--- src/rtl/canny_frame_ctrl.sv ---
// Frame sequencer for the Canny back end: pixel coordinates, border flag,
// frame-aligned threshold updates and sticky geometry error flags.
module canny_frame_ctrl #(
  parameter int unsigned IMG_WIDTH   = 640,
  parameter int unsigned IMG_HEIGHT  = 480,
  parameter int unsigned COL_W       = 10,
  parameter int unsigned ROW_W       = 10,
  parameter int unsigned TH_WIDTH    = 10,
  parameter int unsigned TH_HIGH_DEF = 100,
  parameter int unsigned TH_LOW_DEF  = 40
) (
  input  logic                clk,
  input  logic                rst_s,
  input  logic                in_vsync,
  input  logic                in_href,
  input  logic                in_clken,
  input  logic                cfg_req,
  input  logic [TH_WIDTH-1:0] cfg_high_th,
  input  logic [TH_WIDTH-1:0] cfg_low_th,
  output logic                cfg_ready,
  output logic                cfg_ack,
  output logic                cfg_nack,
  output logic [TH_WIDTH-1:0] th_high,
  output logic [TH_WIDTH-1:0] th_low,
  output logic                out_vsync,
  output logic                out_href,
  output logic                out_clken,
  output logic [COL_W-1:0]    out_col,
  output logic [ROW_W-1:0]    out_row,
  output logic                out_border,
  output logic                frame_done,
  output logic                err_line_len,
  output logic                err_frame_len,
  input  logic                err_clr,
  output logic [1:0]          state
);

  localparam logic [COL_W-1:0]    ColMax    = COL_W'(IMG_WIDTH);
  localparam logic [COL_W-1:0]    ColLast   = COL_W'(IMG_WIDTH - 1);
  localparam logic [ROW_W-1:0]    RowMax    = ROW_W'(IMG_HEIGHT);
  localparam logic [ROW_W-1:0]    RowLast   = ROW_W'(IMG_HEIGHT - 1);
  localparam logic [TH_WIDTH-1:0] ThHighDef = TH_WIDTH'(TH_HIGH_DEF);
  localparam logic [TH_WIDTH-1:0] ThLowDef  = TH_WIDTH'(TH_LOW_DEF);

  typedef enum logic [1:0] {
    StIdle     = 2'd0,
    StWaitLine = 2'd1,
    StLine     = 2'd2
  } state_e;

  state_e state_q, state_d;

  logic                vsync_q, href_q, clken_q, sync_ok_q;
  logic [COL_W-1:0]    col_q, col_d, out_col_q, out_col_d, pix_col;
  logic [ROW_W-1:0]    row_q, row_d, out_row_q, out_row_d;
  logic                border_q, border_d;
  logic                pending_q, pending_d;
  logic [TH_WIDTH-1:0] sh_high_q, sh_high_d, sh_low_q, sh_low_d;
  logic [TH_WIDTH-1:0] th_high_q, th_high_d, th_low_q, th_low_d;
  logic                ack_q, ack_d, nack_q, nack_d, done_q, done_d;
  logic                err_line_q, err_line_d, err_frame_q, err_frame_d;
  logic                line_set, frame_set, pix;
  logic                vs_rise, vs_fall, hr_rise, hr_fall;

  // sync_ok_q blocks a false vsync rise when reset releases mid-frame.
  assign vs_rise = in_vsync & ~vsync_q & sync_ok_q;
  assign vs_fall = ~in_vsync & vsync_q;
  assign hr_rise = in_href & ~href_q;
  assign hr_fall = ~in_href & href_q;

  always_comb begin
    state_d     = state_q;
    col_d       = col_q;
    row_d       = row_q;
    out_col_d   = out_col_q;
    out_row_d   = out_row_q;
    border_d    = border_q;
    pending_d   = pending_q;
    sh_high_d   = sh_high_q;
    sh_low_d    = sh_low_q;
    th_high_d   = th_high_q;
    th_low_d    = th_low_q;
    ack_d       = 1'b0;
    nack_d      = 1'b0;
    done_d      = 1'b0;
    line_set    = 1'b0;
    frame_set   = 1'b0;
    pix         = 1'b0;
    pix_col     = col_q;

    unique case (state_q)
      StIdle: begin
        if (vs_rise) begin
          state_d = StWaitLine;
          col_d   = '0;
          row_d   = '0;
          if (pending_q) begin
            th_high_d = sh_high_q;
            th_low_d  = sh_low_q;
            ack_d     = 1'b1;
            pending_d = 1'b0;
          end
        end
      end
      StWaitLine: begin
        if (vs_fall) begin
          state_d   = StIdle;
          done_d    = 1'b1;
          frame_set = (row_q != RowMax);
        end else if (hr_rise) begin
          state_d = StLine;
          col_d   = '0;
          if (in_clken) begin
            pix     = 1'b1;
            pix_col = '0;
            col_d   = COL_W'(1);
          end
        end
      end
      StLine: begin
        if (vs_fall) begin
          state_d   = StIdle;
          line_set  = 1'b1;
          frame_set = 1'b1;
          done_d    = 1'b1;
        end else if (hr_fall) begin
          state_d  = StWaitLine;
          line_set = (col_q != ColMax);
          if (row_q != RowMax) row_d = row_q + ROW_W'(1);
        end else if (in_clken) begin
          pix = 1'b1;
          if (col_q != ColMax) col_d = col_q + COL_W'(1);
        end
      end
      default: state_d = StIdle;
    endcase

    if (pix) begin
      out_col_d = pix_col;
      out_row_d = row_q;
      border_d  = (pix_col == '0) || (pix_col >= ColLast) ||
                  (row_q == '0) || (row_q >= RowLast);
    end

    // Acceptance needs pending_q low, so it never collides with the apply above.
    if (cfg_req && !pending_q) begin
      if (cfg_low_th <= cfg_high_th) begin
        sh_high_d = cfg_high_th;
        sh_low_d  = cfg_low_th;
        pending_d = 1'b1;
      end else begin
        nack_d = 1'b1;
      end
    end

    err_line_d  = line_set | (err_line_q & ~err_clr);
    err_frame_d = frame_set | (err_frame_q & ~err_clr);
  end

  always_ff @(posedge clk or negedge rst_s) begin
    if (!rst_s) begin
      state_q     <= StIdle;
      vsync_q     <= 1'b0;
      href_q      <= 1'b0;
      clken_q     <= 1'b0;
      sync_ok_q   <= 1'b0;
      col_q       <= '0;
      row_q       <= '0;
      out_col_q   <= '0;
      out_row_q   <= '0;
      border_q    <= 1'b0;
      pending_q   <= 1'b0;
      sh_high_q   <= ThHighDef;
      sh_low_q    <= ThLowDef;
      th_high_q   <= ThHighDef;
      th_low_q    <= ThLowDef;
      ack_q       <= 1'b0;
      nack_q      <= 1'b0;
      done_q      <= 1'b0;
      err_line_q  <= 1'b0;
      err_frame_q <= 1'b0;
    end else begin
      state_q     <= state_d;
      vsync_q     <= in_vsync;
      href_q      <= in_href;
      clken_q     <= in_clken;
      sync_ok_q   <= sync_ok_q | ~in_vsync;
      col_q       <= col_d;
      row_q       <= row_d;
      out_col_q   <= out_col_d;
      out_row_q   <= out_row_d;
      border_q    <= border_d;
      pending_q   <= pending_d;
      sh_high_q   <= sh_high_d;
      sh_low_q    <= sh_low_d;
      th_high_q   <= th_high_d;
      th_low_q    <= th_low_d;
      ack_q       <= ack_d;
      nack_q      <= nack_d;
      done_q      <= done_d;
      err_line_q  <= err_line_d;
      err_frame_q <= err_frame_d;
    end
  end

  assign cfg_ready     = ~pending_q;
  assign cfg_ack       = ack_q;
  assign cfg_nack      = nack_q;
  assign th_high       = th_high_q;
  assign th_low        = th_low_q;
  assign out_vsync     = vsync_q;
  assign out_href      = href_q;
  assign out_clken     = clken_q;
  assign out_col       = out_col_q;
  assign out_row       = out_row_q;
  assign out_border    = border_q;
  assign frame_done    = done_q;
  assign err_line_len  = err_line_q;
  assign err_frame_len = err_frame_q;
  assign state         = state_q;

endmodule

--- config.mk ---
export PLATFORM = asap7
export DESIGN_NAME = canny_frame_ctrl
export DESIGN_NICKNAME = d
export VERILOG_FILES = /design/src/rtl/canny_frame_ctrl.sv
export SDC_FILE = /design/constraint.sdc
export NUM_CORES = 1
export LEC_CHECK = 0
export CAP_MARGIN = 20
export CORE_ASPECT_RATIO = 1.4
export CORE_MARGIN = 1
export CORE_UTILIZATION = 40
export CORNER = WC
export CTS_CLUSTER_DIAMETER = 10
export DETAILED_ROUTE_END_ITERATION = 7
export DONT_BUFFER_PORTS = 1
export PLACE_DENSITY = 0.65
export SKIP_LAST_GASP = 1
export SLEW_MARGIN = 0
export SYNTH_ARGS = -nofsm -noshare
export SYNTH_HDL_FRONTEND = slang
export SYNTH_SLANG_ARGS = --single-unit
--- constraint.sdc ---
# times in ps, capacitances in fF
create_clock -name clk -period 1410 [get_ports clk]
set_input_delay 0 -clock clk [delete_from_list [all_inputs] [get_ports clk]]
set_output_delay 0 -clock clk [all_outputs]
set_load 1 [all_outputs]
==> results.tsv, run 1 <==
stage	metric	value	unit
die	chipWidth	13.7	um
worst_setup_path	crit_arrival	754	ps
yosys	yosysWarningCount	1	
worst_setup_path	crit-reg2reg-capture	th_high[7]$_DFFE_PN0P_	
worst_setup_path	r2r-start	state[0]$_DFFE_PN0P_	
min_path	hp-class	input port to register	
clock_network	clkSinkCount	93	
worst_setup_path	worst-r2r-cell-count	6	
sta	timing_max_transition_violations_final	0	
sta	fin_tns_setup	0	ps
yosys	post_synth_inst_count	543	
detailed_routing	avgRoutedWirePerCell	1.92	um
cells_and_area	antenna_cells	0	
sta	hold_violation_total_from_the_final_report	0	
yosys	postSynthRegisterBits	93	
placement	gp_congestion	0.533	
detailed_routing	m3WireLength	850	um
yosys	synth_area_per_cell	0.141	um^2
detailed_routing	drt.antenna.violating_nets	0	
sta	final_min_period_over_clock_period	48.4	%
placement	io_buffer_count	0	
cells_and_area	final_common_cell	INVx1_ASAP7_75t_R	
cells_and_area	nFillCells	922	
yosys	synthDistinctLibCells	33	
detailed_routing	detail_route.iter0.violations	188	
min_path	hold_path_depth	4	
cells_and_area	fin_util	46.4	%
sta	layout_min_cycle_time	683	ps
global_route	groute.usage.overall	7.59	%
run	max_cap_viol_count	0	
detailed_routing	wirelength_m2	507	um
cells_and_area	num-nets-final	711	
worst_setup_path	setup.reg_to_reg.worst_slack	727	ps
run_status	status	finished clean	
clock_network	cts_buffer_depth	2	
global_route	grt_start_max_net_pins	94	
detailed_routing	vias	5305	
worst_setup_path	path_max_fanout	22	
detailed_routing	post-route-drc-count	0	
worst_setup_path	crit_path_start	state[0]$_DFFE_PN0P_	
sta	report.final.setup_viol	0	
sta	max_slew.worst_pin.slew	268	ps
yosys	sequential_fraction_of_the_synthesis_area	46.1	%
die	io_pins	79	
detailed_routing	drt_first_pass_iters	4	
clock_network	clockRootBuffer	BUFx4_ASAP7_75t_R	
worst_setup_path	crit_path_start_kind	register	
placement	count_of_placed_standard_cells_including_taps	703	
die	floorplan.initialDensity	40.7	%
clock_network	h-tree-depth	3	
sta	fin_skew	6.56	ps
worst_setup_path	type_of_element_capturing_the_critical_path	register	
die	dieHeight	18.4	um
global_route	grt_pass1_wl	2.48	mm
cells_and_area	post_layout_nonfiller_instances	809	
detailed_routing	detailroute.wirelength.m4	143	um
yosys	synth_area	76.5	um^2
worst_setup_path	path_class	register to register	
global_route	grt-ovfl-total	0	
sta	slew_headroom	16.3	%
cells_and_area	final_cell_mix	INVx1_ASAP7_75t_R, DFFASRHQNx1_ASAP7_75t_R, TIEHIx1_ASAP7_75t_R, BUFx2_ASAP7_75t_R, NAND2x1_ASAP7_75t_R	
die	design.die.area	251	um^2
pwr	p_int	150	uW
worst_setup_path	worst_setup_path_endpoint	th_high[7]$_DFFE_PN0P_	
detailed_routing	routed_wirelength	1.55	mm
cells_and_area	layout-drive-gt1-share	33.5	%
clock_network	clk_transition_reported_paths	40	ps
cells_and_area	areaGrowthSynthToFinish	14.1	%
global_route	grt_pass1_vias	5027	
pwr	power_frac_clock	16.0	%
pwr	switching_share	33.4	%
pwr	p_leak	779	nW
sta	achievable-frequency	1460	MHz
pwr	p_comb_share	40.9	%
die	core.rowCount	60	
pwr	power_density	2590	nW/um^2
pwr	net_switching_component_of_the_power	75.4	uW
placement	detailedPlacementHpwl	1.07	mm
pwr	seq_power_share	43.1	%
worst_setup_path	worst_path_required_time	1481	ps
detailed_routing	avgViaCountPerCell	6.56	
pwr	max-vdd-ir-drop	0.000558	V
clock_network	numCtsBuffers	9	
sta	rsz0062_at_grt	no	
die	coreArea	188	um^2
pwr	power.total	226	uW
sta	whs	8.58	ps
clock_network	tritoncts	built	
clock_network	worst_skew_pair.late_latency	96	ps
## through the flow
| step | setup slack [ps] | cell area (um^2) |
|---|---|---|
| floorplan | 915 | 80.5 |
| global placement | 743 | 78.7 |
| detailed placement | 731 | 78.7 |
| CTS | 726 | 87.2 |
| global route | 698 | 87.2 |
| finish | 727 | 87.2 |
## worst min path at each step
| stage | from | end | slack (ps) |
|---|---|---|---|
| global route | cfg_low_th[2] | sh_low_q[2]$_DFFE_PN0P_ | 5 |
| finish | cfg_req | pending_q$_DFF_PN0_ | 9 |
| floorplan | rst_s | sh_high_q[2]$_DFFE_PN1P_ | -43 |
| detailed placement | rst_s | out_row[1]$_DFFE_PN0P_ | -26 |
| global placement | rst_s | th_low[3]$_DFFE_PN1P_ | -27 |
| CTS | cfg_req | pending_q$_DFF_PN0_ | 1 |
## power by group through the flow
stage | Combinational (mW) | Clock [mW] | Sequential [mW]
final | 0.0923 | 0.0361 | 0.0974
after global routing | 0.0980 | 0.0387 | 0.0987
after CTS | 0.0926 | 0.0368 | 0.0976
after detailed placement | 0.0801 | 0 | 0.0992
after global placement | 0.0788 | 0 | 0.0991
after floorplan | 0.0927 | 0 | 0.0959
## cell families (layout without fill, tap and decap cells)
group	Yosys count	after routing	share of synthesized area, %
buffers and inverters	150	204	12.5
adders and majority gates	1	1	0.172
and+or+nand+nor	157	157	18.8
xor gates and xnor gates	13	13	2.73
other	1	93	0.0572
AOI/OAI and AO/OA	128	128	19.6
DFF	93	93	46.1
## Yosys cell counts (all sizes together)
cell       number  area (um^2)
OA22           22         3.21
OA31            1        0.219
OR4            16         1.63
OAI22           1        0.146
OR3            34         2.97
AND5            4        0.467
AND3           13         1.14
AO211           1        0.233
AO22            2        0.262
XNOR2           1        0.160
NOR2            7        0.612
INV            97         4.24
OR2             7        0.612
NAND2          48         4.20
MAJ             1        0.131
AO21           15         1.31
OR5             6        0.700
OAI21          15         1.75
AO32            4        0.467
AND4            7        0.714
XOR2           12         1.92
OA21           38         3.88
BUF            53         5.34
OA222           1        0.175
TIEHI           1       0.0437
AOI21           1        0.117
DFFASRHQN      93         35.3
AND2           15         1.31
AOI211          1        0.175
OA211          25         2.92
AO221           1        0.146
## flip-flops by register name, indices dropped and copies added (netlist names), 2 cells and up
register,count
col_q,10
out_col,10
out_row,10
row_q,10
sh_high_q,10
sh_low_q,10
state,2
th_high,10
th_low,10
## per-layer routing
| metal | share of wire [%] | global-route usage, % | up-vias |
|---|---|---|---|
| M4 | 9.2 | 2.13 | 44 |
| M2 | 33 | 14.6 | 2947 |
| M3 | 55 | 17.3 | 326 |
| M6 | 0 | 0 | 0 |
| M1 | - | - | 1988 |
| M5 | 3.4 | 2.78 | 0 |
| M7 | 0 | 0 | - |
## repair_timing
item | 4_1_cts | 5_1_grt
hold buffers | 90 | 0
endpoints found under the hold margin | 142 | 0
setup buffers | 0 | 0
## final cells by class
class                   instances  area, um^2  area share [%]
tie cells                      93        4.07            4.66
multi-input cells             299        31.6            36.2
clock buffers                  12        1.40            1.60
well taps                     120        3.50            4.01
clock inverters                 4       0.350           0.401
inverters                      97        4.24            4.86
flip-flops and latches         93        35.3            40.4
repair buffers                 91        6.84            7.84
## critical path, stage by stage, from the launching register on
cell and delay [ps]:
DFFASRHQNx1_ASAP7_75t_R 142, INVx1_ASAP7_75t_R 107, OR4x1_ASAP7_75t_R 81, OR3x1_ASAP7_75t_R 133, BUFx2_ASAP7_75t_R 113, NAND2x1_ASAP7_75t_R 36
OA21x2_ASAP7_75t_R 38
No activity file was read; power rests on OpenSTA's default activity.
==> inputs of run 2 (changes only) <==
ABC_AREA = 1   (was not set)
PLACE_DENSITY = 0.67   (was 0.65)
clock period = 561 ps   (was 1410 ps; I/O delays follow)
==> run 2 against run 1 <==
Sequential power rose by 120%. Largest power group is now combinational logic. First-iteration DRC count decreased by 48%. Cell count increased by 13%. Design area rose by 13%. Maximum frequency is 34% higher. Sequential cell count stayed put. Via count up 2.6%. Critical path depth increased by 3. Clock-buffer cell count increased by 2. Non-clock buffer count increased by 28. Register-to-register slack got worse by 680 ps. Sequential share of layout area shrank 4.7 points.
==> results.tsv, run 2 <==
stage	metric	value	unit	change
clock_network	tritoncts	built		unchanged
sta	fin_tns_setup	0	ps	unchanged
clock_network	clkSinkCount	93		unchanged
die	floorplan.initialDensity	40.9	%	was 40.7%
yosys	yosysMostFrequentCell	INVx1_ASAP7_75t_R		unchanged
detailed_routing	vias	5445		was 5305
clock_network	worst_skew_pair.late_latency	97	ps	was 96 ps
cells_and_area	layout-drive-gt1-share	28.7	%	was 33.5%
detailed_routing	avgViaCountPerCell	5.93		was 6.56
detailed_routing	routed_wirelength	1.53	mm	was 1.55 mm
yosys	synth_largest_type_area_fraction	42.4	%	was 46.1%
worst_setup_path	timing.critical_path.slowest_stage_cell	DFFASRHQNx1_ASAP7_75t_R		unchanged
placement	io_buffer_count	0		unchanged
cells_and_area	post_layout_nonfiller_instances	918		was 809
detailed_routing	post-route-drc-count	0		unchanged
die	core.rowCount	62		was 60
detailed_routing	avgRoutedWirePerCell	1.66	um	was 1.92 um
die	design.die.area	270	um^2	was 251 um^2
cells_and_area	final_cell_mix	INVx1_ASAP7_75t_R, BUFx2_ASAP7_75t_R, DFFASRHQNx1_ASAP7_75t_R, TIEHIx1_ASAP7_75t_R, OAI21x1_ASAP7_75t_R		was INVx1_ASAP7_75t_R, DFFASRHQNx1_ASAP7_75t_R, TIEHIx1_ASAP7_75t_R, BUFx2_ASAP7_75t_R, NAND2x1_ASAP7_75t_R
yosys	yosys-top-cells-area	DFFASRHQNx1_ASAP7_75t_R, OAI21x1_ASAP7_75t_R, INVx1_ASAP7_75t_R		was DFFASRHQNx1_ASAP7_75t_R, INVx1_ASAP7_75t_R, NAND2x1_ASAP7_75t_R
worst_setup_path	crit_arrival	600	ps	was 754 ps
sta	layout_min_cycle_time	509	ps	was 683 ps
worst_setup_path	critical-path-top-cell-by-count	BUFx2_ASAP7_75t_R		
worst_setup_path	worst_path_required_time	652	ps	was 1481 ps
sta	slack_of_the_critical_path	51.7	ps	was 727 ps
run	max_cap_viol_count	0		unchanged
detailed_routing	detail_route.iter0.violations	97		was 188
global_route	groute.usage.overall	7.26	%	was 7.59%
die	coreArea	203	um^2	was 188 um^2
sta	rsz0062_at_grt	no		unchanged
placement	count_of_placed_standard_cells_including_taps	795		was 703
die	chipWidth	14.2	um	was 13.7 um
sta	whs	5.41	ps	was 8.58 ps
detailed_routing	drt_first_pass_iters	3		was 4
yosys	synth_largest_area_cell	DFFASRHQNx1_ASAP7_75t_R		unchanged
pwr	p_leak	919	nW	was 779 nW
yosys	synthDistinctLibCells	35		was 33
worst_setup_path	crit_path_start	state[1]$_DFFE_PN0P_		was state[0]$_DFFE_PN0P_
pwr	power.total	565	uW	was 226 uW
yosys	postSynthRegisterBits	93		unchanged
global_route	grt_pass1_wl	2.51	mm	was 2.48 mm
clock_network	numCtsBuffers	9		unchanged
placement	placed_area	89.0	um^2	was 78.7 um^2
worst_setup_path	path_max_fanout	13		was 22
placement	place_ws	61.0	ps	was 731 ps
sta	final_min_period_over_clock_period	90.8	%	was 48.4%
sta	timing_max_transition_violations_final	0		unchanged
worst_setup_path	critPathMaxStageDelay	123	ps	was 142 ps
pwr	power_density	5720	nW/um^2	was 2590 nW/um^2
yosys	synth_area_per_cell	0.140	um^2	was 0.141 um^2
yosys	synth_area	83.1	um^2	was 76.5 um^2
sta	max_slew.worst_pin.slew	213	ps	was 268 ps
clock_network	cts_buffer_depth	2		unchanged
clock_network	h-tree-depth	3		unchanged
sta	hold_violation_total_from_the_final_report	0		unchanged
global_route	grt_start_max_net_pins	94		unchanged
yosys	synth-main-ff-cell	DFFASRHQNx1_ASAP7_75t_R		unchanged
placement	detailedPlacementHpwl	1.15	mm	was 1.07 mm
run_status	status	finished clean		unchanged
yosys	async_set_or_reset_flop_fraction_in_the_synthesized_netlist	100	%	unchanged
clock_network	clockRootBuffer	BUFx4_ASAP7_75t_R		unchanged
cells_and_area	num-nets-final	816		was 711
cells_and_area	fin_area	98.8	um^2	was 87.2 um^2
clock_network	clk_transition_reported_paths	40	ps	about the same
die	dieHeight	19.1	um	was 18.4 um
pwr	max-vdd-ir-drop	0.00190	V	was 0.000558 V
yosys	post_synth_inst_count	595		was 543
worst_setup_path	cp_cell_sequence	INVx2 > NAND2x1 > INVx1 > BUFx2 > NAND2x1 > OAI21x1 > BUFx2 > AO21x1 > BUFx2		was INVx1 > OR4x1 > OR3x1 > BUFx2 > NAND2x1 > OA21x2
yosys	sequential_fraction_of_the_synthesis_area	42.4	%	was 46.1%
yosys	ys_top_cells_by_count	INVx1_ASAP7_75t_R, DFFASRHQNx1_ASAP7_75t_R, OAI21x1_ASAP7_75t_R, AO21x1_ASAP7_75t_R, AND3x1_ASAP7_75t_R		was INVx1_ASAP7_75t_R, DFFASRHQNx1_ASAP7_75t_R, NAND2x1_ASAP7_75t_R, OA21x2_ASAP7_75t_R, OR3x1_ASAP7_75t_R
cells_and_area	areaGrowthSynthToFinish	18.9	%	was 14.1%
global_route	grt-ovfl-total	0		unchanged
worst_setup_path	crit_path_start_kind	register		unchanged
detailed_routing	drt.antenna.violating_nets	0		unchanged
global_route	grt_pass1_vias	5375		was 5027
sta	achievable-frequency	1960	MHz	was 1460 MHz
cells_and_area	antenna_cells	0		unchanged
sta	slew_headroom	33.5	%	was 16.3%
placement	gp_congestion	0.537		was 0.533
yosys	yosysWarningCount	1		unchanged
min_path	hp-class	input port to async pin		was input port to register
sta	fin_skew	7.52	ps	was 6.56 ps
cells_and_area	fin_util	48.6	%	was 46.4%
worst_setup_path	r2r-start	state[1]$_DFFE_PN0P_		was state[0]$_DFFE_PN0P_
sta	report.final.setup_viol	0		unchanged
worst_setup_path	path_class	register to register		unchanged
worst_setup_path	type_of_element_capturing_the_critical_path	register		unchanged
die	io_pins	79		unchanged
run 2: cell types whose count changed after synthesis, sizes merged, moves of 24 or more:
cell	change
AO21	+45
AND3	+25
OAI21	+55
OA21	-35
BUF	-25
NOR2	+27
INV	+25
OA211	-25
OR3	-24
run 2: kinds of logic after synthesis:
logic type / Yosys count / synth area share, %
other cells: 1 / 0.0526
compound gates: 145 / 18.6
xor+xnor: 21 / 4.07
flops: 93 / 42.4
buf+inv: 150 / 9.80
fa+ha+maj: 3 / 0.474
simple gates: 182 / 24.6
run 2: area by class of cell:
cell class,count,area [um^2]
inverter,122,5.45
timing repair buffer,119,8.95
clock buffer,14,1.62
fill,1009,105
sequential,93,35.3
tap,124,3.62
tie,93,4.07
multi-input combinational,351,39.7
clock inverter,2,0.175
run 2: repair_timing:
item	in CTS	in global routing
hold endpoints to repair	143	0
setup buffers	0	0
hold buffers	107	0
run 2: per-layer routing:
metal / vias to the layer above / wire length (um) / GRT usage (%)
M5: 0 / 53 / 2.42
M3: 242 / 836 / 16.3
M4: 54 / 148 / 3.09
M7: - / 0 / 0
M2: 2989 / 487 / 13.5
M1: 2160 / - / -
M6: 0 / 0 / 0
run 2: final timing paths:
kind / to / slack [ps] / depth (start not counted)
worst max-delay path: err_line_len$_DFF_PN0_ / 52 / 9
worst min-delay path: col_q[2]$_DFFE_PN0P_ / 5 / 4
worst max register to register: err_line_len$_DFF_PN0_ / 52 / 9
worst min register to register: sync_ok_q$_DFF_PN0_ / 107 / 2
max in group asynchronous: th_low[5]$_DFFE_PN1P_ / 450 / 4
min in group clk: sh_high_q[7]$_DFFE_PN0P_ / 9 / 6
run 2: power breakdown:
part	switching (mW)	internal (mW)	total, mW
combinational	0.161	0.103	0.265
sequential	0.0195	0.190	0.210
clock	0.0490	0.0420	0.0910
total	0.229	0.335	0.565
run 2: worst max-delay path: cells and delay by family, from the launching register on:
kind            cells  cell delay, ps
compound gates      2              55
buf+inv             5             210
flops               1             123
simple gates        2             115
==> inputs of run 3 (changes only) <==
CAP_MARGIN = not set   (was 20)
CORE_ASPECT_RATIO = 1.1   (was 1.4)
==> run 3 against run 2 <==
Clock-buffer cell count unchanged. Hold slack improved by 1.8 ps. Sequential cell count is the same. Via count grew 0.77%. Non-clock buffer count increased by 1. Die area shrank 0.28%. Clock power down 7.8%. Critical path depth increased by 1. Largest cell class unchanged.
==> results.tsv, run 3 (same netlist as run 2, synthesis figures left out) <==
stage	metric	value	unit	change
run_status	status	finished clean		unchanged
worst_setup_path	path_class	register to register		unchanged
sta	achievable-frequency	1890	MHz	was 1960 MHz
sta	rsz0062_at_grt	no		unchanged
clock_network	tritoncts	built		unchanged
placement	io_buffer_count	0		unchanged
clock_network	clockRootBuffer	BUFx4_ASAP7_75t_R		unchanged
worst_setup_path	crit_arrival	620	ps	was 600 ps
cells_and_area	final_cell_mix	BUFx2_ASAP7_75t_R, INVx1_ASAP7_75t_R, DFFASRHQNx1_ASAP7_75t_R, TIEHIx1_ASAP7_75t_R, OAI21x1_ASAP7_75t_R		was INVx1_ASAP7_75t_R, BUFx2_ASAP7_75t_R, DFFASRHQNx1_ASAP7_75t_R, TIEHIx1_ASAP7_75t_R, OAI21x1_ASAP7_75t_R
global_route	grt-ovfl-total	0		unchanged
detailed_routing	post-route-drc-count	0		unchanged
detailed_routing	detail_route.iter0.violations	92		was 97
pwr	power.total	559	uW	was 565 uW
die	coreArea	204	um^2	was 203 um^2
run	max_cap_viol_count	0		unchanged
sta	slew_headroom	35.5	%	was 33.5%
global_route	grt_pass1_wl	2.58	mm	was 2.51 mm
sta	fin_skew	5.90	ps	was 7.52 ps
sta	layout_min_cycle_time	529	ps	was 509 ps
clock_network	cts_buffer_depth	2		unchanged
sta	timing_max_transition_violations_final	0		unchanged
worst_setup_path	critical-path-top-delay-family	buffers and inverters		unchanged
cells_and_area	final_common_cell	BUFx2_ASAP7_75t_R		
clock_network	numCtsBuffers	9		unchanged
worst_setup_path	type_of_element_capturing_the_critical_path	register		unchanged
worst_setup_path	path_max_fanout	13		unchanged
detailed_routing	routed_wirelength	1.54	mm	was 1.53 mm
global_route	grt_pass1_vias	5447		was 5375
die	dieHeight	17.1	um	was 19.1 um
worst_setup_path	cp_cell_sequence	INVx2 > NAND2x1 > BUFx2 > INVx1 > BUFx2 > NAND2x1 > OAI21x1 > BUFx2 > AO21x1 > BUFx2		was INVx2 > NAND2x1 > INVx1 > BUFx2 > NAND2x1 > OAI21x1 > BUFx2 > AO21x1 > BUFx2
global_route	grt_start_max_net_pins	94		unchanged
die	core.rowCount	55		was 62
pwr	power_density	5690	nW/um^2	was 5720 nW/um^2
sta	max_slew.worst_pin.slew	206	ps	was 213 ps
cells_and_area	areaGrowthSynthToFinish	18.1	%	was 18.9%
clock_network	clkSinkCount	93		unchanged
cells_and_area	num-nets-final	817		was 816
sta	final_min_period_over_clock_period	94.3	%	was 90.8%
sta	fin_tns_setup	0	ps	unchanged
worst_setup_path	crit_path_start_kind	register		unchanged
clock_network	clk_transition_reported_paths	39	ps	was 40 ps
pwr	max-vdd-ir-drop	0.00162	V	was 0.00190 V
pwr	p_leak	914	nW	was 919 nW
clock_network	worst_skew_pair.late_latency	94	ps	was 97 ps
detailed_routing	avgRoutedWirePerCell	1.70	um	was 1.66 um
cells_and_area	antenna_cells	0		unchanged
cells_and_area	layout-drive-gt1-share	28.7	%	unchanged
detailed_routing	vias	5487		was 5445
placement	gp_congestion	0.543		was 0.537
die	io_pins	79		unchanged
die	design.die.area	270	um^2	about the same
worst_setup_path	critical-path-top-cell-by-count	BUFx2_ASAP7_75t_R		unchanged
sta	hold_violation_total_from_the_final_report	0		unchanged
sta	report.final.setup_viol	0		unchanged
detailed_routing	drt.antenna.violating_nets	0		unchanged
worst_setup_path	worst-path-buf-inv	6		was 5
worst_setup_path	critPathMaxStageDelay	123	ps	about the same
worst_setup_path	timing.critical_path.slowest_stage_cell	DFFASRHQNx1_ASAP7_75t_R		unchanged
worst_setup_path	worst_path_required_time	652	ps	about the same
die	chipWidth	15.7	um	was 14.2 um
min_path	hp-class	input port to async pin		unchanged
detailed_routing	drt_first_pass_iters	4		was 3
global_route	groute.usage.overall	7.26	%	about the same
detailed_routing	m3WireLength	826	um	was 836 um
die	floorplan.initialDensity	40.8	%	was 40.9%
placement	detailedPlacementHpwl	1.14	mm	was 1.15 mm
detailed_routing	top_signal_layer_used	M5		unchanged
detailed_routing	wirelength_m2	516	um	was 487 um
clock_network	h-tree-depth	3		unchanged
detailed_routing	avgViaCountPerCell	6.07		was 5.93
detailed_routing	detailroute.wirelength.m4	149	um	was 148 um
-- run 3: final timing paths --
check / slack [ps] / cells after the start / startpoint / to
max in group asynchronous: 442 / 4 / rst_s / sh_low_q[3]$_DFFE_PN1P_
worst max-delay path: 32 / 10 / state[1]$_DFFE_PN0P_ / err_line_len$_DFF_PN0_
worst min register to register: 104 / 2 / out_border$_DFFE_PN0P_ / out_border$_DFFE_PN0P_
worst min-delay path: 7 / 4 / rst_s / col_q[6]$_DFFE_PN0P_
worst max register to register: 32 / 10 / state[1]$_DFFE_PN0P_ / err_line_len$_DFF_PN0_
min in group clk: 11 / 5 / in_vsync / out_vsync$_DFF_PN0_
-- run 3: final cells by class --
cell class | count | area, um^2
fill | 970 | 105
tap | 110 | 3.21
clock inverter | 1 | 0.0729
tie | 93 | 4.07
clock buffer | 14 | 1.49
sequential | 93 | 35.3
timing repair buffer | 120 | 8.98
inverter | 122 | 5.45
multi-input combinational | 351 | 39.7
-- run 3: metrics by stage --
stage / hold slack (ps) / instances / setup slack (ps) / cell area [um^2] / utilization [%]
after floorplan: -42.8 / 687 / 114 / 87.2 / -
after global placement: -27.3 / 782 / 77.7 / 88.6 / 43.5
after detailed placement: -27.2 / 782 / 70.0 / 88.6 / 43.5
after CTS: 6.09 / 904 / 32.5 / 98.2 / 48.2
after global routing: 3.69 / 904 / 4.33 / 98.2 / 48.2
final: 7.23 / 904 / 31.9 / 98.2 / 48.2
-- run 3: layer usage --
metal | vias to the layer above | global-route usage [%]
M1 | 2160 | -
M2 | 3019 | 14.6
M3 | 261 | 15.9
M4 | 47 | 2.68
M5 | 0 | 2.14
M6 | 0 | 0
M7 | - | 0
-- run 3: timing repair --
| action | CTS | global route |
|---|---|---|
| hold buffers | 107 | 0 |
| setup buffers | 0 | 0 |
| hold endpoints to repair | 134 | 0 |
-- run 3: where the power goes --
group / switching, mW / internal [mW] / leakage [nW]
sequential: 0.0196 / 0.190 / 194
clock: 0.0473 / 0.0366 / 25.3
combinational: 0.161 / 0.103 / 695
total: 0.228 / 0.330 / 914
-- run 3: worst min-delay path, delay by kind of cell --
family / cells / cell delay [ps]
buffers and inverters: 4 / 155
